This run uses the IHP SG13G2 PDK with a modified .lib file. The gates' delay, capacitance and power values were changed, so the results differ from those of the original IHP SG13G2. The other PDK files (.lef, .gds, wire RC) are unchanged.

File: config.mk
export PLATFORM = ihp-sg13g2
export DESIGN_NAME = vram_arbiter
export DESIGN_NICKNAME = d
export VERILOG_FILES = /design/src/rtl/vram_arbiter.sv
export SDC_FILE = /design/constraint.sdc
export NUM_CORES = 1
export LEC_CHECK = 0
export ABC_CLOCK_PERIOD_IN_PS = 2550
export BUFFER_PORTS_ARGS = -buffer_cell sg13g2_buf_4
export CORE_MARGIN = 20
export CORE_UTILIZATION = 45
export CTS_CLUSTER_SIZE = 6
export DETAILED_ROUTE_END_ITERATION = 7
export GPL_TIMING_DRIVEN = 0
export LIB_FILES = /design/modified/sg13g2_stdcell_typ_1p20V_25C.lib
export PLACE_DENSITY = 0.94
export SKIP_CTS_REPAIR_TIMING = 1
export SYNTH_ARGS = -nofsm -noshare
export SYNTH_HDL_FRONTEND = slang
export SYNTH_SLANG_ARGS = --single-unit
File: constraint.sdc
create_clock -name clk -period 2.55 [get_ports clk]
set_input_delay 0.3825 -clock clk [delete_from_list [all_inputs] [get_ports clk]]
set_output_delay 0.3825 -clock clk [all_outputs]
set_load 0.02 [all_outputs]
File: src/rtl/vram_arbiter.sv
// vram_arbiter
//   Sequencer and arbiter for the single-port 16Kx16 screen SPRAM.
//   After reset it copies DEPTH words from the ROM reader into SPRAM
//   (LOAD). It then shares the single SPRAM port between the display
//   scan-out reader and the CPU screen port (RUN). The display has
//   priority. The CPU is guaranteed a slot after at most CPU_STARVE
//   consecutive display wins.
//
// Ports
//   clk, reset                    : single clock, synchronous active-high reset
//   load_valid/load_data/load_ready : ROM word stream, accepted one per cycle in LOAD
//   loaded                        : high once every ROM word is in SPRAM
//   disp_req/disp_addr            : display read request (held until granted)
//   disp_gnt/disp_rvalid/disp_rdata : display grant, read data one cycle later
//   cpu_req/cpu_we/cpu_addr/cpu_wdata : CPU request (held until granted)
//   cpu_gnt/cpu_rvalid/cpu_rdata  : CPU grant, read data one cycle later
//   ram_addr/ram_wren/ram_din     : drive the SPRAM port
//   ram_dout                      : SPRAM registered read data
module vram_arbiter #(
  parameter int DEPTH      = 16384,
  parameter int CPU_STARVE = 2
) (
  input  logic        clk,
  input  logic        reset,
  input  logic        load_valid,
  input  logic [15:0] load_data,
  output logic        load_ready,
  output logic        loaded,
  input  logic        disp_req,
  input  logic [13:0] disp_addr,
  output logic        disp_gnt,
  output logic        disp_rvalid,
  output logic [15:0] disp_rdata,
  input  logic        cpu_req,
  input  logic        cpu_we,
  input  logic [13:0] cpu_addr,
  input  logic [15:0] cpu_wdata,
  output logic        cpu_gnt,
  output logic        cpu_rvalid,
  output logic [15:0] cpu_rdata,
  output logic [13:0] ram_addr,
  output logic        ram_wren,
  output logic [15:0] ram_din,
  input  logic [15:0] ram_dout
);

  localparam int WADDR_W  = $clog2(DEPTH) + 1;
  localparam int STARVE_W = $clog2(CPU_STARVE + 1);

  typedef enum logic {
    LOAD = 1'b0,
    RUN  = 1'b1
  } state_t;

  state_t              state;
  logic [WADDR_W-1:0]  waddr;
  logic [STARVE_W-1:0] starve;
  logic                disp_vld_p1;
  logic                cpu_vld_p1;
  logic                load_fire;
  logic                cpu_blocks_disp;

  // The CPU takes the slot from a requesting display only after the
  // display has already won CPU_STARVE cycles in a row against it.
  assign cpu_blocks_disp = cpu_req && (starve == STARVE_W'(CPU_STARVE));
  assign load_fire       = load_ready && load_valid;

  // Stage p0: grant decision and SPRAM port drive
  always_comb begin
    load_ready = 1'b0;
    disp_gnt   = 1'b0;
    cpu_gnt    = 1'b0;
    ram_addr   = disp_addr;
    ram_wren   = 1'b0;
    ram_din    = 16'h0000;
    // Nothing touches the SPRAM port while reset is held, whatever the
    // current phase, so a reset can never corrupt memory.
    if (!reset) begin
      if (state == LOAD) begin
        load_ready = 1'b1;
        if (load_valid) begin
          ram_addr = 14'(waddr);
          ram_din  = load_data;
          ram_wren = 1'b1;
        end
      end else begin
        if (disp_req && !cpu_blocks_disp) begin
          disp_gnt = 1'b1;
          ram_addr = disp_addr;
        end else if (cpu_req) begin
          cpu_gnt  = 1'b1;
          ram_addr = cpu_addr;
          ram_wren = cpu_we;
          ram_din  = cpu_we ? cpu_wdata : 16'h0000;
        end
      end
    end
  end

  // Stage p1: sequencing state and read-valid tracking
  always_ff @(posedge clk) begin
    if (reset) begin
      state       <= LOAD;
      waddr       <= '0;
      starve      <= '0;
      disp_vld_p1 <= 1'b0;
      cpu_vld_p1  <= 1'b0;
    end else begin
      disp_vld_p1 <= disp_gnt;
      cpu_vld_p1  <= cpu_gnt && !cpu_we;

      if (state == LOAD) begin
        if (load_fire) begin
          waddr <= waddr + WADDR_W'(1);
          if (waddr == WADDR_W'(DEPTH - 1)) begin
            state <= RUN;
          end
        end
      end

      if (cpu_gnt || !cpu_req) begin
        starve <= '0;
      end else if (disp_gnt && (starve != STARVE_W'(CPU_STARVE))) begin
        starve <= starve + STARVE_W'(1);
      end
    end
  end

  // A reset cancels any read whose data would appear during the reset cycle.
  assign loaded      = (state == RUN) && !reset;
  assign disp_rvalid = disp_vld_p1 && !reset;
  assign cpu_rvalid  = cpu_vld_p1 && !reset;
  assign disp_rdata  = ram_dout;
  assign cpu_rdata   = ram_dout;

endmodule

File: ihp-sg13g2_excerpts/config.mk
# From ihp-sg13g2/config.mk (excerpt)
# A value set with ?= is a default, which the design's own settings replace.
export DONT_USE_CELLS += \
sg13g2_lgcp_1 \
sg13g2_sighold \
sg13g2_slgcp_1 \
sg13g2_dfrbp_2
export IO_PLACER_V ?= Metal2
export IO_PLACER_H ?= Metal3
export CORE_MARGIN ?= 17.5
export PLACE_DENSITY ?= 0.65
export MIN_ROUTING_LAYER    ?= Metal2
export MAX_ROUTING_LAYER    ?= Metal5
File: ihp-sg13g2_excerpts/tech.lef
# From ihp-sg13g2/lef/sg13g2_tech.lef (excerpt)
LAYER Metal2
  TYPE ROUTING ;
  DIRECTION VERTICAL ;
  PITCH 0.48 ;
  WIDTH 0.20 ;
END Metal2
LAYER Metal3
  TYPE ROUTING ;
  DIRECTION HORIZONTAL ;
  PITCH 0.42 ;
  WIDTH 0.20 ;
END Metal3
LAYER Metal4
  TYPE ROUTING ;
  DIRECTION VERTICAL ;
  PITCH 0.48 ;
  WIDTH 0.20 ;
END Metal4
LAYER Metal5
  TYPE ROUTING ;
  DIRECTION HORIZONTAL ;
  PITCH 0.42 ;
  WIDTH 0.20 ;
END Metal5
# From ihp-sg13g2/lef/sg13g2_stdcell.lef (excerpt)
SITE CoreSite
  CLASS CORE ;
  SIZE 0.48 BY 3.78 ;
END CoreSite
File: ihp-sg13g2_excerpts/setRC.tcl
# From ihp-sg13g2/setRC.tcl (excerpt)
# Resistance in kohm and capacitance in pF, per um of wire. Final timing uses extracted values instead.
set_layer_rc -layer Metal2 -resistance 2.53519E-03 -capacitance 1.69121E-04
set_layer_rc -layer Metal3 -resistance 1.54329E-03 -capacitance 1.82832E-04
set_layer_rc -layer Metal4 -resistance 6.31424E-04 -capacitance 1.66454E-04
set_layer_rc -layer Metal5 -resistance 6.84051E-04 -capacitance 8.57431E-05
set_wire_rc -signal -resistance 2.07259E-03 -capacitance 1.73072E-04
set_wire_rc -clock -resistance 2.48603E-03 -capacitance 1.44812E-04
File: ihp-sg13g2_excerpts/modified/cells.lib
/* modified .lib (not the original values) */
/* Excerpt of the modified library that the flow read. Cells: for some kinds of gate, the type with
   the most instances after synthesis of run 1. Some cells of the worst setup path after layout of
   run 1 are included. Delay tables are given for some arcs of that path, cut to the rows and
   columns near its slews and loads. Of an arc's conditions, only those that set its delay on the
   path are kept. Further tables are examples, with their first few index points only. Everything
   else is left out. */
/* /design/modified/sg13g2_stdcell_typ_1p20V_25C.lib (modified) */
library (sg13g2_stdcell_typ_1p20V_25C) {
  delay_model : table_lookup;
  capacitive_load_unit (1,pf);
  leakage_power_unit : "1pW";
  time_unit : "1ns";
  voltage_unit : "1V";
  nom_voltage : 1.2;
  power_lut_template (POWER_7x7ds1) {
    variable_1 : input_transition_time;
    variable_2 : total_output_net_capacitance;
  }
  lu_table_template (TIMING_DELAY_7x7ds1) {
    variable_1 : input_net_transition;
    variable_2 : total_output_net_capacitance;
  }
  power_lut_template (passive_POWER_7x1ds1) {
    variable_1 : input_transition_time;
  }
  cell (sg13g2_a21oi_2) {
    area : 14.5152;
    pin (Y) {
      direction : "output";
      function : "!((A1*A2)+B1)";
      timing () {
        related_pin : "B1";
        timing_sense : negative_unate;
        timing_type : combinational;
        when : "(A1 * !A2)";
        cell_rise (TIMING_DELAY_7x7ds1) {
          index_1 ("0.0966, 0.174");
          index_2 ("0.001, 0.0468, 0.078");
          values ( \
            "0.0548251, 0.17632, 0.251657", \
            "0.0673702, 0.204458, 0.28067" \
          );
        }
      }
    }
    pin (A1) {
      direction : "input";
      capacitance : 0.00738256;
      rise_capacitance : 0.0073128;
      fall_capacitance : 0.00745231;
    }
    pin (A2) {
      direction : "input";
      capacitance : 0.00772196;
      rise_capacitance : 0.00783763;
      fall_capacitance : 0.00760628;
    }
    pin (B1) {
      direction : "input";
      capacitance : 0.00716294;
      rise_capacitance : 0.0073427;
      fall_capacitance : 0.00698317;
    }
  }
  cell (sg13g2_a22oi_1) {
    area : 10.8486;
    cell_leakage_power : 99.9828;
    pin (Y) {
      direction : "output";
      function : "!((A1*A2)+(B1*B2))";
    }
    pin (A1) {
      direction : "input";
      capacitance : 0.00394158;
      rise_capacitance : 0.00391232;
      fall_capacitance : 0.00397085;
    }
    pin (A2) {
      direction : "input";
      capacitance : 0.00393153;
      rise_capacitance : 0.00399677;
      fall_capacitance : 0.0038663;
    }
    pin (B1) {
      direction : "input";
      capacitance : 0.00385809;
      rise_capacitance : 0.00403231;
      fall_capacitance : 0.00368389;
    }
    pin (B2) {
      direction : "input";
      capacitance : 0.00382955;
      rise_capacitance : 0.00391006;
      fall_capacitance : 0.00374904;
    }
  }
  cell (sg13g2_and2_1) {
    area : 9.072;
    cell_leakage_power : 71.5572;
    pin (X) {
      direction : "output";
      function : "(A*B)";
      timing () {
        related_pin : "A";
        timing_sense : positive_unate;
        timing_type : combinational;
        cell_rise (TIMING_DELAY_7x7ds1) {
          index_1 ("0.0186, 0.0966");
          index_2 ("0.001, 0.0234, 0.039");
          values ( \
            "0.0629826, 0.128328, 0.169846", \
            "0.0935628, 0.159833, 0.201278" \
          );
        }
      }
    }
    pin (A) {
      direction : "input";
      capacitance : 0.00335618;
      rise_capacitance : 0.00335857;
      fall_capacitance : 0.00335378;
    }
    pin (B) {
      direction : "input";
      capacitance : 0.00334768;
      rise_capacitance : 0.00341814;
      fall_capacitance : 0.00327722;
    }
  }
  cell (sg13g2_buf_1) {
    area : 7.2576;
    cell_leakage_power : 86.0473;
    pin (X) {
      direction : "output";
      function : "A";
      timing () {
        related_pin : "A";
        timing_sense : positive_unate;
        timing_type : combinational;
        cell_fall (TIMING_DELAY_7x7ds1) {
          index_1 ("0.0186, 0.0966, 0.174");
          index_2 ("0.001, 0.0234, 0.039, 0.0648");
          values ( \
            "0.0511174, 0.104654, 0.138491, 0.194163", \
            "0.0829169, 0.137872, 0.171772, 0.227489", \
            "0.102258, 0.15856, 0.192566, 0.248432" \
          );
        }
      }
      internal_power () {
        related_pin : "A";
        rise_power (POWER_7x7ds1) {
          index_1 ("0.0186, 0.0966");
          index_2 ("0.001, 0.0234, 0.039");
          values ( \
            "0.00382866, 0.00410336, 0.00409631", \
            "0.00364684, 0.003872, 0.00392346" \
          );
        }
      }
    }
    pin (A) {
      direction : "input";
      capacitance : 0.00248973;
      rise_capacitance : 0.002522;
      fall_capacitance : 0.00245746;
    }
  }
  cell (sg13g2_dfrbpq_1) {
    area : 48.9888;
    cell_leakage_power : 418.623;
    pin (Q) {
      direction : "output";
      function : "IQ";
      timing () {
        related_pin : "CLK";
        timing_sense : non_unate;
        timing_type : rising_edge;
        cell_rise (TIMING_DELAY_7x7ds1) {
          index_1 ("0.0186, 0.0966, 0.174");
          index_2 ("0.001, 0.0234");
          values ( \
            "0.187574, 0.265867", \
            "0.23266, 0.311642", \
            "0.263462, 0.3423" \
          );
        }
      }
    }
    pin (CLK) {
      direction : "input";
      capacitance : 0.00379446;
      rise_capacitance : 0.00406801;
      fall_capacitance : 0.00347532;
      internal_power () {
        rise_power (passive_POWER_7x1ds1) {
          index_1 ("0.0186, 0.0966");
          values ( \
            "0.00905838, 0.00874161" \
          );
        }
      }
    }
    pin (D) {
      direction : "input";
      capacitance : 0.00194488;
      rise_capacitance : 0.00193106;
      fall_capacitance : 0.00195872;
    }
    pin (RESET_B) {
      direction : "input";
      capacitance : 0.00696872;
      rise_capacitance : 0.00698233;
      fall_capacitance : 0.00695738;
    }
    ff (IQ,IQN) {
      clear : "RESET_B'";
      clocked_on : "CLK";
      next_state : "D";
    }
  }
  cell (sg13g2_inv_1) {
    area : 5.4432;
    cell_leakage_power : 37.8019;
    pin (Y) {
      direction : "output";
      function : "!(A)";
      timing () {
        related_pin : "A";
        timing_sense : negative_unate;
        timing_type : combinational;
        cell_rise (TIMING_DELAY_7x7ds1) {
          index_1 ("0.0186, 0.0966");
          index_2 ("0.001, 0.0234, 0.039");
          values ( \
            "0.0265285, 0.109517, 0.165297", \
            "0.0513851, 0.164319, 0.222321" \
          );
        }
      }
    }
    pin (A) {
      direction : "input";
      capacitance : 0.0030395;
      rise_capacitance : 0.00309435;
      fall_capacitance : 0.00298465;
    }
  }
  cell (sg13g2_mux2_1) {
    area : 18.144;
    cell_leakage_power : 128.096;
    pin (X) {
      direction : "output";
      function : "(!S*A0)+(S*A1)";
      timing () {
        related_pin : "A0";
        timing_sense : positive_unate;
        timing_type : combinational;
        cell_rise (TIMING_DELAY_7x7ds1) {
          index_1 ("0.0186, 0.0966, 0.174");
          index_2 ("0.001, 0.0234");
          values ( \
            "0.0793178, 0.150218", \
            "0.114972, 0.186207", \
            "0.139235, 0.211366" \
          );
        }
      }
    }
    pin (A0) {
      direction : "input";
      capacitance : 0.00275274;
      rise_capacitance : 0.00279478;
      fall_capacitance : 0.0027107;
    }
    pin (A1) {
      direction : "input";
      capacitance : 0.00285576;
      rise_capacitance : 0.00289763;
      fall_capacitance : 0.0028139;
    }
    pin (S) {
      direction : "input";
      capacitance : 0.00499981;
      rise_capacitance : 0.00504562;
      fall_capacitance : 0.00495399;
    }
  }
  cell (sg13g2_nand2_1) {
    area : 7.2576;
    cell_leakage_power : 36.5605;
    pin (Y) {
      direction : "output";
      function : "!(A*B)";
    }
    pin (A) {
      direction : "input";
      capacitance : 0.00360741;
      rise_capacitance : 0.00365955;
      fall_capacitance : 0.00355528;
    }
    pin (B) {
      direction : "input";
      capacitance : 0.00372265;
      rise_capacitance : 0.00387004;
      fall_capacitance : 0.00357525;
    }
  }
  cell (sg13g2_nand3b_1) {
    area : 12.7008;
    pin (Y) {
      direction : "output";
      function : "!(!A_N*B*C)";
      timing () {
        related_pin : "A_N";
        timing_sense : positive_unate;
        timing_type : combinational;
        cell_fall (TIMING_DELAY_7x7ds1) {
          index_1 ("0.0186, 0.0966, 0.174");
          index_2 ("0.001, 0.0234");
          values ( \
            "0.0685333, 0.192651", \
            "0.0969381, 0.221073", \
            "0.114419, 0.238621" \
          );
        }
      }
    }
    pin (A_N) {
      direction : "input";
      capacitance : 0.0027782;
      rise_capacitance : 0.00281565;
      fall_capacitance : 0.00274074;
    }
    pin (B) {
      direction : "input";
      capacitance : 0.00371636;
      rise_capacitance : 0.00384849;
      fall_capacitance : 0.00358422;
    }
    pin (C) {
      direction : "input";
      capacitance : 0.0037373;
      rise_capacitance : 0.00388894;
      fall_capacitance : 0.00358566;
    }
  }
  cell (sg13g2_nor2_1) {
    area : 7.2576;
    cell_leakage_power : 71.3142;
    pin (Y) {
      direction : "output";
      function : "!(A+B)";
      timing () {
        related_pin : "A";
        timing_sense : negative_unate;
        timing_type : combinational;
        cell_rise (TIMING_DELAY_7x7ds1) {
          index_1 ("0.0186, 0.0966, 0.174");
          index_2 ("0.001, 0.0234");
          values ( \
            "0.0348168, 0.143521", \
            "0.0544568, 0.169353", \
            "0.0651284, 0.191893" \
          );
        }
      }
    }
    pin (A) {
      direction : "input";
      capacitance : 0.00297987;
      rise_capacitance : 0.00295194;
      fall_capacitance : 0.0030078;
    }
    pin (B) {
      direction : "input";
      capacitance : 0.00286068;
      rise_capacitance : 0.00293291;
      fall_capacitance : 0.00278843;
    }
  }
  cell (sg13g2_o21ai_1) {
    area : 9.072;
    cell_leakage_power : 78.5168;
    pin (Y) {
      direction : "output";
      function : "!((A1+A2)*B1)";
      timing () {
        related_pin : "A2";
        timing_sense : negative_unate;
        timing_type : combinational;
        cell_fall (TIMING_DELAY_7x7ds1) {
          index_1 ("0.0966, 0.174, 0.3294, 0.6408");
          index_2 ("0.001, 0.0234, 0.039");
          values ( \
            "0.07633, 0.205864, 0.285184", \
            "0.091831, 0.241135, 0.324215", \
            "0.110168, 0.297935, 0.391017", \
            "0.129204, 0.383606, 0.497875" \
          );
        }
      }
      internal_power () {
        related_pin : "B1";
        rise_power (POWER_7x7ds1) {
          index_1 ("0.0186, 0.0966");
          index_2 ("0.001, 0.0234");
          values ( \
            "0.00134639, 0.00175468", \
            "0.00122446, 0.00156704" \
          );
        }
      }
    }
    pin (A1) {
      direction : "input";
      capacitance : 0.00357384;
      rise_capacitance : 0.00367203;
      fall_capacitance : 0.00347566;
    }
    pin (A2) {
      direction : "input";
      capacitance : 0.00354104;
      rise_capacitance : 0.00373919;
      fall_capacitance : 0.00334288;
    }
    pin (B1) {
      direction : "input";
      capacitance : 0.00340221;
      rise_capacitance : 0.0034976;
      fall_capacitance : 0.00330682;
    }
  }
  cell (sg13g2_or2_1) {
    area : 9.072;
    pin (X) {
      direction : "output";
      function : "(A+B)";
      timing () {
        related_pin : "A";
        timing_sense : positive_unate;
        timing_type : combinational;
        cell_rise (TIMING_DELAY_7x7ds1) {
          index_1 ("0.0186, 0.0966, 0.174");
          index_2 ("0.001, 0.0234, 0.039");
          values ( \
            "0.047348, 0.102766, 0.13925", \
            "0.0785655, 0.134424, 0.170952", \
            "0.0986975, 0.155286, 0.19178" \
          );
        }
      }
    }
    pin (A) {
      direction : "input";
      capacitance : 0.00283906;
      rise_capacitance : 0.00282819;
      fall_capacitance : 0.00284992;
    }
    pin (B) {
      direction : "input";
      capacitance : 0.00264169;
      rise_capacitance : 0.0027013;
      fall_capacitance : 0.00258206;
    }
  }
  cell (sg13g2_or4_1) {
    area : 14.5152;
    cell_leakage_power : 69.501;
    pin (X) {
      direction : "output";
      function : "(A+B+C+D)";
    }
    pin (A) {
      direction : "input";
      capacitance : 0.00297603;
      rise_capacitance : 0.00299117;
      fall_capacitance : 0.00296088;
    }
    pin (B) {
      direction : "input";
      capacitance : 0.00287172;
      rise_capacitance : 0.00291209;
      fall_capacitance : 0.00283137;
    }
    pin (C) {
      direction : "input";
      capacitance : 0.00283405;
      rise_capacitance : 0.00289268;
      fall_capacitance : 0.00277543;
    }
    pin (D) {
      direction : "input";
      capacitance : 0.00273963;
      rise_capacitance : 0.00285956;
      fall_capacitance : 0.00261971;
    }
  }
  cell (sg13g2_tiehi) {
    area : 7.2576;
    cell_leakage_power : 39.4849;
    pin (L_HI) {
      direction : "output";
      function : "1";
    }
  }
  cell (sg13g2_xnor2_1) {
    area : 14.5152;
    cell_leakage_power : 161.657;
    pin (Y) {
      direction : "output";
      function : "!(A^B)";
      timing () {
        related_pin : "A";
        timing_sense : non_unate;
        timing_type : combinational;
        cell_rise (TIMING_DELAY_7x7ds1) {
          index_1 ("0.0186, 0.0966, 0.174");
          index_2 ("0.001, 0.0234, 0.039");
          values ( \
            "0.0435169, 0.149132, 0.221078", \
            "0.0655502, 0.174866, 0.247103", \
            "0.0792378, 0.197094, 0.269954" \
          );
        }
      }
    }
    pin (A) {
      direction : "input";
      capacitance : 0.00579044;
      rise_capacitance : 0.00582463;
      fall_capacitance : 0.00575626;
    }
    pin (B) {
      direction : "input";
      capacitance : 0.00524096;
      rise_capacitance : 0.0052629;
      fall_capacitance : 0.00521902;
    }
  }
}
(results with the modified .lib)
Cells and area after synthesis of run 1, for the excerpt's cell types
- cells by type (cell type ; number ; area of all instances (um^2)):
    inv_1 ; 36 ; 196.0
    buf_1 ; 35 ; 254.0
    o21ai_1 ; 33 ; 299.4
    nand2_1 ; 21 ; 152.4
    dfrbpq_1 ; 20 ; 979.8
    nor2_1 ; 18 ; 130.6
    a22oi_1 ; 15 ; 162.7
    mux2_1 ; 4 ; 72.6
    xnor2_1 ; 4 ; 58.1
    and2_1 ; 3 ; 27.2
    or4_1 ; 2 ; 29.0
    nand3b_1 ; 2 ; 25.4
    a21oi_2 ; 1 ; 14.5
    or2_1 ; 1 ; 9.1
    tiehi ; 1 ; 7.3
    types not in the excerpt (18) ; 50 ; 582.4
    all cells ; 246 ; 3000.5

Slew, load and delay along the final worst setup path of run 1
With extracted wires. A load is pins plus wire; the timer also models wire resistance, so a delay can differ from the table's value at that load.
- path kind: input to output
- arrival at the input port: 0.3825 ns
- arc by arc (cell type ; timing arc ; edge in and out ; wire delay to the input (ns) ; slew at the input (ns) ; output load (pF) ; arc delay (ns) ; output arrival (ns)):
    buf_8 ; A to X ; fall to fall ; 0.0001 ; 0.0002 ; 0.0134 ; 0.0568 ; 0.4394
    buf_1 ; A to X ; fall to fall ; 0.0002 ; 0.0193 ; 0.0303 ; 0.1197 ; 0.5593
    nand3b_1 ; A_N to Y ; fall to fall ; 0.0003 ; 0.0964 ; 0.0108 ; 0.1514 ; 0.7110
    a21oi_2 ; B1 to Y ; fall to rise ; 0.0002 ; 0.1052 ; 0.0176 ; 0.1008 ; 0.8119
    buf_1 ; A to X ; rise to rise ; 0.0004 ; 0.0872 ; 0.0370 ; 0.1774 ; 0.9897
    or2_1 ; A to X ; rise to rise ; 0.0001 ; 0.1514 ; 0.0107 ; 0.1171 ; 1.1070
    buf_8 ; A to X ; rise to rise ; 0.0001 ; 0.0460 ; 0.0312 ; 0.0785 ; 1.1855
    buf_8 ; A to X ; rise to rise ; 0.0002 ; 0.0284 ; 0.0162 ; 0.0645 ; 1.2503
    buf_1 ; A to X ; rise to rise ; 0.0002 ; 0.0212 ; 0.0495 ; 0.1833 ; 1.4338
    o21ai_1 ; A2 to Y ; rise to fall ; 0.0007 ; 0.2000 ; 0.0060 ; 0.1297 ; 1.5642
    buf_4 ; A to X ; fall to fall ; 0.0000 ; 0.0791 ; 0.0289 ; 0.1074 ; 1.6716
- arrival time: 1.6723 ns
- required time: 2.1675 ns
- slack: 0.4952 ns

(results with the modified .lib)
==> flow_summary_export.csv, run 1 <==
group,metric,value,unit
finish,drive_above_1_share,0.3656,
synth,yosysSeqAreaShare,0.3265,
critical_path,cp_cell_sequence,"buf_8, buf_1, nand3b_1, a21oi_2, buf_1, or2_1, buf_8, buf_8, buf_1, o21ai_1, buf_4",
synth,synth_top_area_frac,0.3265,
clocking,cts_tree,"done",
placement,gp_congestion,0.5528,
sta,worst-slew-pin-transition,0.2703,ns
status,outcome,"completed",
finish,num-fill-cells,241,
detailed_routing,drt_iter0_markers,84,
detailed_routing,wirelength,11010,µm
critical_path,crit_fanout,8,
synth,yosys.cell_count.top_type,"inv_1",
detailed_routing,drc,0,
sta,grt_setup_unrepaired,"false",
detailed_routing,antenna_left,0,
floorplan,n_tap_cell,0,
sta,hold_violations,0,
global_routing,grt_overflow,0,
min_path,min_path_cells,2,
critical_path,critPathSlowestCell,"buf_1",
finish,areaGrowthSynthToFinish,73.76,%
synth,synth.ff_latch_count,20,
placement,place_area,0.005142,mm²
finish,fin_area,0.005215,mm²
floorplan,io_pins,151,
critical_path,ff2ff_path_depth,6,
critical_path,worst-setup-path-type,"in2out",
placement,post-dp-hpwl,9946,µm
clocking,clock-sinks,20,
synth,yosysTopAreaCell,"dfrbpq_1",
min_path,hold_path.class,"in2reg",
detailed_routing,vias,2134,
sta,tns,0,ns
synth,yosys_warnings,1,
placement,port_buffers,133,
floorplan,core_area,0.006133,mm²
detailed_routing,drtPass1Iterations,4,
floorplan,die_w,121.7,µm
sta,setup_violations,0,
global_routing,grt_max_degree,9,
clocking,clk_pin_slew,0.05,ns
global_routing,grt_usage,0.1034,
sta,period_share,0.8058,
sta,final_max_slew_viol_count,0,
critical_path,worstPathRequired,2.17,ns
clocking,cts-root-buf,"buf_4",
pwr,p_per_area,126.5,mW/mm²
pwr,p_leak,81.09,nW
floorplan,die_h,121.7,µm
synth,netlist_area,0.003001,mm²
sta,max_slew_margin,0.8922,
synth,synth_cells,246,
detailed_routing,viasPerCell,5.167,
synth,synthDistinctLibCells,33,
clocking,htreeDepth,2,
clocking,cts_made_buffers,5,
pwr,ir_drop,1.475,mV
synth,synthFlopType,"dfrbpq_1",
sta,fanout_violations,0,
clocking,clockBufferDepth,2,
critical_path,crit_arrival,1.67,ns
synth,synthTopCellsByArea,"dfrbpq_1 (33%), o21ai_1 (10%), buf_1 (8.5%)",
floorplan,start_util,0.4893,
detailed_routing,wire_per_inst,26.65,µm
sta,max_clock_freq,0.4867,GHz
sta,fin_crit,2.055,ns
critical_path,critPathMaxStageDelay,0.18,ns
critical_path,start_kind,"input pin",
finish,fin_nets,497,
critical_path,endpoint_kind,"output port",
clocking,insertion_delay,0.19,ns
global_routing,first_global_vias,2110,
run,maxCapViolCount,0,
synth,synth.avg_cell_area,12.20,µm²
global_routing,antenna_found_initial,0,
finish,n_antenna_cell,0,
global_routing,grt_pass1_wl,15980,µm
floorplan,dieArea,0.01480,mm²
sta,finClkSkew,0.006788,ns
floorplan,rows,20,
synth,yosys-top-cells-count,"inv_1 (36), buf_1 (35), o21ai_1 (33)",
-- worst max-delay path: cells and delay by family --
family,cells,cell delay (ns)
compound gates,2,0.23
buf+inv,7,0.79
simple gates,2,0.27
-- cell families after synthesis --
logic type,count (synthesis),share of synthesized area
compound gates,54,0.1752
xor+xnor,8,0.03870
buf+inv,80,0.1983
flops,20,0.3265
mux,4,0.02419
other cells,1,0.002419
simple gates,79,0.2346
-- stage by stage --
stage	setup WS (ns)	hold slack [ns]	std cells	power [mW]	util
2_1_floorplan	0.9336	0.3354	265	0.4301	-
3_3_place_gp	0.8471	0.3487	398	0.5247	0.8266
3_5_place_dp	0.4919	0.3774	408	0.5318	0.8385
4_1_cts	0.4874	0.3127	413	0.6614	0.8503
5_1_grt	0.3759	0.3026	413	0.6884	0.8503
6_report	0.4952	0.3140	413	0.6594	0.8503
-- area by class of cell --
class | instances | area, µm² | share of cell area
inverters | 37 | 214.1 | 0.04106
plain buffers | 43 | 381.0 | 0.07307
repair buffers | 143 | 2003 | 0.3841
clock buffers | 5 | 72.58 | 0.01392
multi-input cells | 145 | 1419 | 0.2721
tie cells | 20 | 145.2 | 0.02784
flip-flops and latches | 20 | 979.8 | 0.1879
-- sequential cells by signal, summed over array words and instances, names as in the netlist --
name,cells
cpu_vld_p1,1
disp_vld_p1,1
starve,2
state,1
waddr,15
-- worst paths after layout --
path                                     to      start  slack (ns)
worst max-delay path            ram_addr[7]      reset        0.50
worst min-delay path             cpu_vld_p1     cpu_we        0.31
worst max register to register   cpu_vld_p1      state        1.29
worst min register to register        state  waddr[14]        0.39
-- placed cells by master, fill, tap and decap left out, types with 3 or more instances in the layout --
cell type / count
nand2b_1: 3
nand2_1: 21
a22oi_1: 15
buf_4: 140
xnor2_1: 4
nor3_1: 6
buf_2: 3
a21oi_1: 4
buf_1: 45
dfrbpq_1: 20
o21ai_1: 33
nor2b_1: 6
xor2_1: 4
nand3_1: 4
mux2_1: 4
and2_1: 3
buf_8: 3
nor2_1: 18
inv_1: 36
tiehi: 20
nand4_1: 5
-- routing by layer --
| layer | up-vias | global-route usage | wire length, µm |
|---|---|---|---|
| Metal3 | 94 | 0.1299 | 3980 |
| Metal2 | 938 | 0.3061 | 6475 |
| Metal1 | 1102 | - | - |
| Metal4 | 0 | 0 | 551 |
| Metal5 | - | 0 | 0 |
-- power by group --
part | total (mW) | internal, mW | switching, mW
Combinational | 0.176 | 0.0811 | 0.0950
Clock | 0.132 | 0.0485 | 0.0838
Sequential | 0.351 | 0.349 | 0.00200
No activity file was read; power rests on OpenSTA's default activity.
==> run 2, diff against run 1 <==
--- a/config.mk
+++ b/config.mk
@@ -5,15 +5,15 @@
 export SDC_FILE = /design/constraint.sdc
 export NUM_CORES = 1
 export LEC_CHECK = 0
-export ABC_CLOCK_PERIOD_IN_PS = 2550
+export ABC_CLOCK_PERIOD_IN_PS = 1800
 export BUFFER_PORTS_ARGS = -buffer_cell sg13g2_buf_4
 export CORE_MARGIN = 20
-export CORE_UTILIZATION = 45
+export CORE_UTILIZATION = 38
 export CTS_CLUSTER_SIZE = 6
 export DETAILED_ROUTE_END_ITERATION = 7
 export GPL_TIMING_DRIVEN = 0
 export LIB_FILES = /design/modified/sg13g2_stdcell_typ_1p20V_25C.lib
-export PLACE_DENSITY = 0.94
+export PLACE_DENSITY = 0.85
 export SKIP_CTS_REPAIR_TIMING = 1
 export SYNTH_ARGS = -nofsm -noshare
 export SYNTH_HDL_FRONTEND = slang
==> constraint.sdc (replaced) <==
create_clock -name clk -period 1.8 [get_ports clk]
set_input_delay 0.27 -clock clk [delete_from_list [all_inputs] [get_ports clk]]
set_output_delay 0.27 -clock clk [all_outputs]
set_load 0.02 [all_outputs]
(results with the modified .lib)
==> flow_summary_export.csv, run 2 (synthesis gave the netlist of run 1 again) <==
group,metric,value,unit
sta,finClkSkew,0.004388,ns
finish,final_common_cell,"buf_4",
global_routing,first_global_vias,2036,
critical_path,reg2reg_to,"waddr[13]",
placement,dp.cells,408,
global_routing,antenna_found_initial,0,
global_routing,grt_pass1_wl,15140,µm
detailed_routing,drt_iter0_markers,69,
run,maxCapViolCount,0,
detailed_routing,antenna_left,0,
sta,setup_violations,0,
clocking,clockBufferDepth,2,
floorplan,die_h,128.9,µm
min_path,min_path_cells,2,
sta,fin_crit,1.693,ns
detailed_routing,dr_wl_metal4,215,µm
finish,reg_top3,"waddr: 15 flops, starve: 2 flops",
detailed_routing,wire_per_inst,24.58,µm
critical_path,regToRegStartpoint,"waddr[6]",
floorplan,io_pins,151,
status,outcome,"completed",
pwr,power,0.9291,mW
floorplan,rows,22,
finish,largest_register_ffs,15,
global_routing,grt_max_degree,9,
global_routing,grt_usage,0.08507,
clocking,cts_tree,"done",
critical_path,crit_arrival,1.42,ns
detailed_routing,wirelength,10280,µm
critical_path,start_kind,"flop",
finish,n_antenna_cell,0,
sta,max_clock_freq,0.5907,GHz
global_routing,grt_overflow,0,
clocking,htreeDepth,2,
placement,post-dp-hpwl,9127,µm
critical_path,worstPathRequired,1.53,ns
detailed_routing,viasPerCell,4.801,
floorplan,n_tap_cell,0,
finish,fin_nets,502,
critical_path,worst-setup-path-type,"reg2out",
clocking,clock-sinks,20,
detailed_routing,drc,0,
clocking,clk_pin_slew,0.04,ns
floorplan,core_area,0.007345,mm²
floorplan,start_util,0.4086,
clocking,cts_made_buffers,5,
sta,final_max_slew_viol_count,0,
sta,grt_setup_unrepaired,"false",
floorplan,die_w,128.9,µm
detailed_routing,wl_metal2,5954,µm
sta,period_share,0.9405,
critical_path,r2r_setup_slack,0.64,ns
pwr,p_leak,124.5,nW
pwr,ir_drop,1.856,mV
placement,port_buffers,133,
placement,gp_congestion,0.5615,
sta,whs,0.2093,ns
detailed_routing,drtPass1Iterations,4,
clocking,cts-root-buf,"buf_4",
sta,worst-slew-pin-transition,0.2608,ns
detailed_routing,vias,2007,
sta,setup_ws,0.1070,ns
sta,tns,0,ns
min_path,hp-start,"cpu_we",
finish,layout_common_cells,"buf_4 (141), buf_1 (45), inv_1 (36)",
sta,fanout_violations,0,
finish,areaGrowthSynthToFinish,75.51,%
critical_path,endpoint_kind,"output port",
pwr,p_per_area,176.4,mW/mm²
sta,hold_violations,0,
sta,max_slew_margin,0.8960,
critical_path,crit_fanout,8,
finish,drive_above_1_share,0.3756,
critical_path,ff2ff_path_depth,4,
detailed_routing,wl_metal3,4105,µm
min_path,holdPathEnd,"cpu_vld_p1",
min_path,hold_path.class,"in2reg",
finish,instances_no_fill,418,
finish,top_register,"waddr",
clocking,insertion_delay,0.19,ns
placement,place_ws,-0.1348,ns
floorplan,dieArea,0.01661,mm²
## run 2: critical path, stage by stage, from the launching register on
cell and delay, ns:
dfrbpq_1 0.27, nand2b_1 0.11, a21oi_2 0.08, buf_4 0.11, or2_1 0.11, buf_8 0.08, buf_8 0.07, buf_2 0.12
o21ai_1 0.15, buf_4 0.14
## run 2: stage by stage
| step | util | area, µm² |
|---|---|---|
| floorplan | - | 3139 |
| global placement | 0.6902 | 5069 |
| detailed placement | 0.7001 | 5142 |
| CTS | 0.7100 | 5215 |
| global route | 0.7171 | 5267 |
| finish | 0.7171 | 5267 |
## run 2: metal layers
layer   global-route usage  vias to the layer above  share of wire
Metal1                   -                     1117              -
Metal2              0.2354                      856           0.58
Metal5                   0                        -              0
Metal4                   0                        0          0.021
Metal3              0.1191                       34           0.40
## run 2: area by class of cell
type / instances / area (µm²)
buffer: 43 / 381.0
clock buffer: 5 / 72.58
fill: 371 / 2077
inverter: 37 / 214.1
multi-input combinational: 145 / 1419
sequential: 20 / 981.6
tie: 20 / 145.2
timing repair buffer: 148 / 2054
## run 2: worst max path at each step
stage / from / to / slack (ns) / cells after the start
global placement: reset / ram_din[12] / 0.27 / 7
floorplan: reset / ram_addr[10] / 0.41 / 9
CTS: reset / ram_din[12] / -0.14 / 10
global route: starve[0] / ram_addr[7] / 0.001 / 9
finish: starve[0] / ram_addr[3] / 0.11 / 9
detailed placement: reset / ram_din[12] / -0.13 / 10
## run 2: where the power goes
part	switching [mW]	total [mW]	internal, mW
registers	0.00253	0.497	0.494
clock network	0.115	0.183	0.0687
logic	0.133	0.249	0.116
==> run 3, diff against run 2 <==
--- a/config.mk
+++ b/config.mk
@@ -7,7 +7,6 @@
 export LEC_CHECK = 0
 export ABC_CLOCK_PERIOD_IN_PS = 1800
 export BUFFER_PORTS_ARGS = -buffer_cell sg13g2_buf_4
-export CORE_MARGIN = 20
 export CORE_UTILIZATION = 38
 export CTS_CLUSTER_SIZE = 6
 export DETAILED_ROUTE_END_ITERATION = 7
(results with the modified .lib)
==> flow_summary_export.csv, run 3 (synthesis gave the netlist of run 1 again) <==
group,metric,value,unit
status,outcome,"completed",
sta,fin_crit,1.680,ns
floorplan,die_h,123.9,µm
critical_path,start_kind,"input pin",
detailed_routing,drt_iter0_markers,88,
clocking,htreeDepth,2,
finish,final_common_cell,"buf_4",
critical_path,path_buf_inv,7,
floorplan,n_tap_cell,0,
global_routing,grt_use_metal4,0.001845,
placement,place_ws,-0.08349,ns
pwr,ir_drop,1.525,mV
detailed_routing,wire_per_inst,24.80,µm
finish,reg_top3,"waddr: 15 flops, starve: 2 flops",
finish,largest_register_ffs,15,
finish,n_antenna_cell,0,
critical_path,critPathTopFamily,"buffers and inverters",
critical_path,regToRegStartpoint,"waddr[0]",
sta,worst-slew-pin-transition,0.2224,ns
sta,max_clock_freq,0.5951,GHz
finish,top_register,"waddr",
finish,num-fill-cells,387,
sta,period_share,0.9335,
detailed_routing,wirelength,10340,µm
clocking,cts_tree,"done",
critical_path,reg2reg_to,"waddr[13]",
finish,fin_nets,501,
critical_path,worstPathRequired,1.53,ns
pwr,p_per_area,176.5,mW/mm²
placement,post-dp-hpwl,9102,µm
sta,hold_violations,0,
detailed_routing,antenna_left,0,
placement,gp_congestion,0.5970,
clocking,clockBufferDepth,2,
clocking,insertion_delay,0.19,ns
global_routing,grt_use_metal3,0.1146,
detailed_routing,drtPass1Iterations,4,
critical_path,r2r_setup_slack,0.62,ns
sta,setup_violations,0,
global_routing,metal2_usage,0.2706,
sta,grt_setup_unrepaired,"false",
critical_path,ff2ff_path_depth,4,
critical_path,critPathMaxStageDelay,0.18,ns
floorplan,io_pins,151,
global_routing,top_usage_layer,"Metal2",
floorplan,die_w,123.9,µm
global_routing,grt_pass1_wl,15400,µm
detailed_routing,vias,2052,
floorplan,core_area,0.007679,mm²
critical_path,critPathSlowestCell,"buf_1",
global_routing,first_global_vias,2030,
clocking,cts-root-buf,"buf_4",
global_routing,grt_overflow,0,
clocking,clock-sinks,20,
run,maxCapViolCount,0,
critical_path,worst-setup-path-type,"in2out",
clocking,cts_made_buffers,5,
critical_path,crit_path_end,"ram_din[3]",
clocking,clk_pin_slew,0.05,ns
floorplan,rows,23,
critical_path,crit_fanout,8,
critical_path,crit_arrival,1.41,ns
detailed_routing,drc,0,
global_routing,antenna_found_initial,0,
floorplan,dieArea,0.01534,mm²
global_routing,grt_usage,0.09134,
sta,whs,0.2070,ns
pwr,p_leak,141.7,nW
sta,setup_ws,0.1197,ns
finish,layout_common_cells,"buf_4 (142), buf_1 (42), inv_1 (36)",
sta,final_max_slew_viol_count,0,
floorplan,start_util,0.3908,
sta,fanout_violations,0,
critical_path,startpoint,"reset",
global_routing,grt_max_degree,9,
placement,port_buffers,133,
sta,max_slew_margin,0.9113,
critical_path,endpoint_kind,"output port",
finish,areaGrowthSynthToFinish,75.63,%
min_path,hold_path.class,"in2reg",
critical_path,cp.depth,11,
finish,drive_above_1_share,0.3837,
detailed_routing,viasPerCell,4.921,
sta,finClkSkew,0.005260,ns
critical_path,cp_cell_sequence,"buf_8, buf_2, or2_2, inv_8, and2_1, buf_4, buf_2, buf_1, nand2_1, o21ai_1, buf_4",
==> run 3: changes by cell type in the layout (fill, tap and decap cells not counted) <==
cell | previous run | this run
buf_4 | 141 | 142
buf_1 | 45 | 42
dfrbpq_2 | 1 | 2
buf_2 | 7 | 8
dfrbpq_1 | 19 | 18
==> run 3: layout make-up <==
cell class	instances	area, µm²	area share
repair buffers	147	2056	0.3900
multi-input cells	145	1419	0.2692
flip-flops and latches	20	983.4	0.1866
plain buffers	43	381.0	0.07229
inverters	37	214.1	0.04062
tie cells	20	145.2	0.02754
clock buffers	5	72.58	0.01377
==> run 3: how the worst min path moves through the flow <==
stage / depth (start not counted) / endpoint / slack (ns) / start
2_1_floorplan: 1 / cpu_vld_p1 / 0.33 / cpu_we
3_3_place_gp: 2 / starve[1] / 0.35 / starve[0]
3_5_place_dp: 2 / starve[1] / 0.36 / starve[0]
4_1_cts: 2 / cpu_vld_p1 / 0.20 / cpu_we
5_1_grt: 2 / cpu_vld_p1 / 0.20 / cpu_we
6_report: 2 / cpu_vld_p1 / 0.21 / cpu_we
==> run 3: per-stage QoR <==
step / instance area, µm² / TNS (ns) / utilization / power [mW] / std cells
4_1_cts: 5215 / -0.7963 / 0.6791 / 0.9334 / 413
2_1_floorplan: 3139 / 0 / - / 0.6094 / 265
6_report: 5271 / 0 / 0.6864 / 0.9303 / 417
3_5_place_dp: 5142 / -0.7220 / 0.6697 / 0.7520 / 408
3_3_place_gp: 5069 / 0 / 0.6602 / 0.7425 / 398
5_1_grt: 5271 / 0 / 0.6864 / 0.9726 / 417
==> run 3: power breakdown <==
group	internal, mW	switching (mW)
registers	0.494	0.00253
clock network	0.0687	0.114
logic	0.116	0.134
==> run 3: layer usage <==
metal / wire [µm] / up-vias
Metal5: 0 / -
Metal4: 431 / 0
Metal3: 3678 / 50
Metal2: 6233 / 890
Metal1: - / 1112
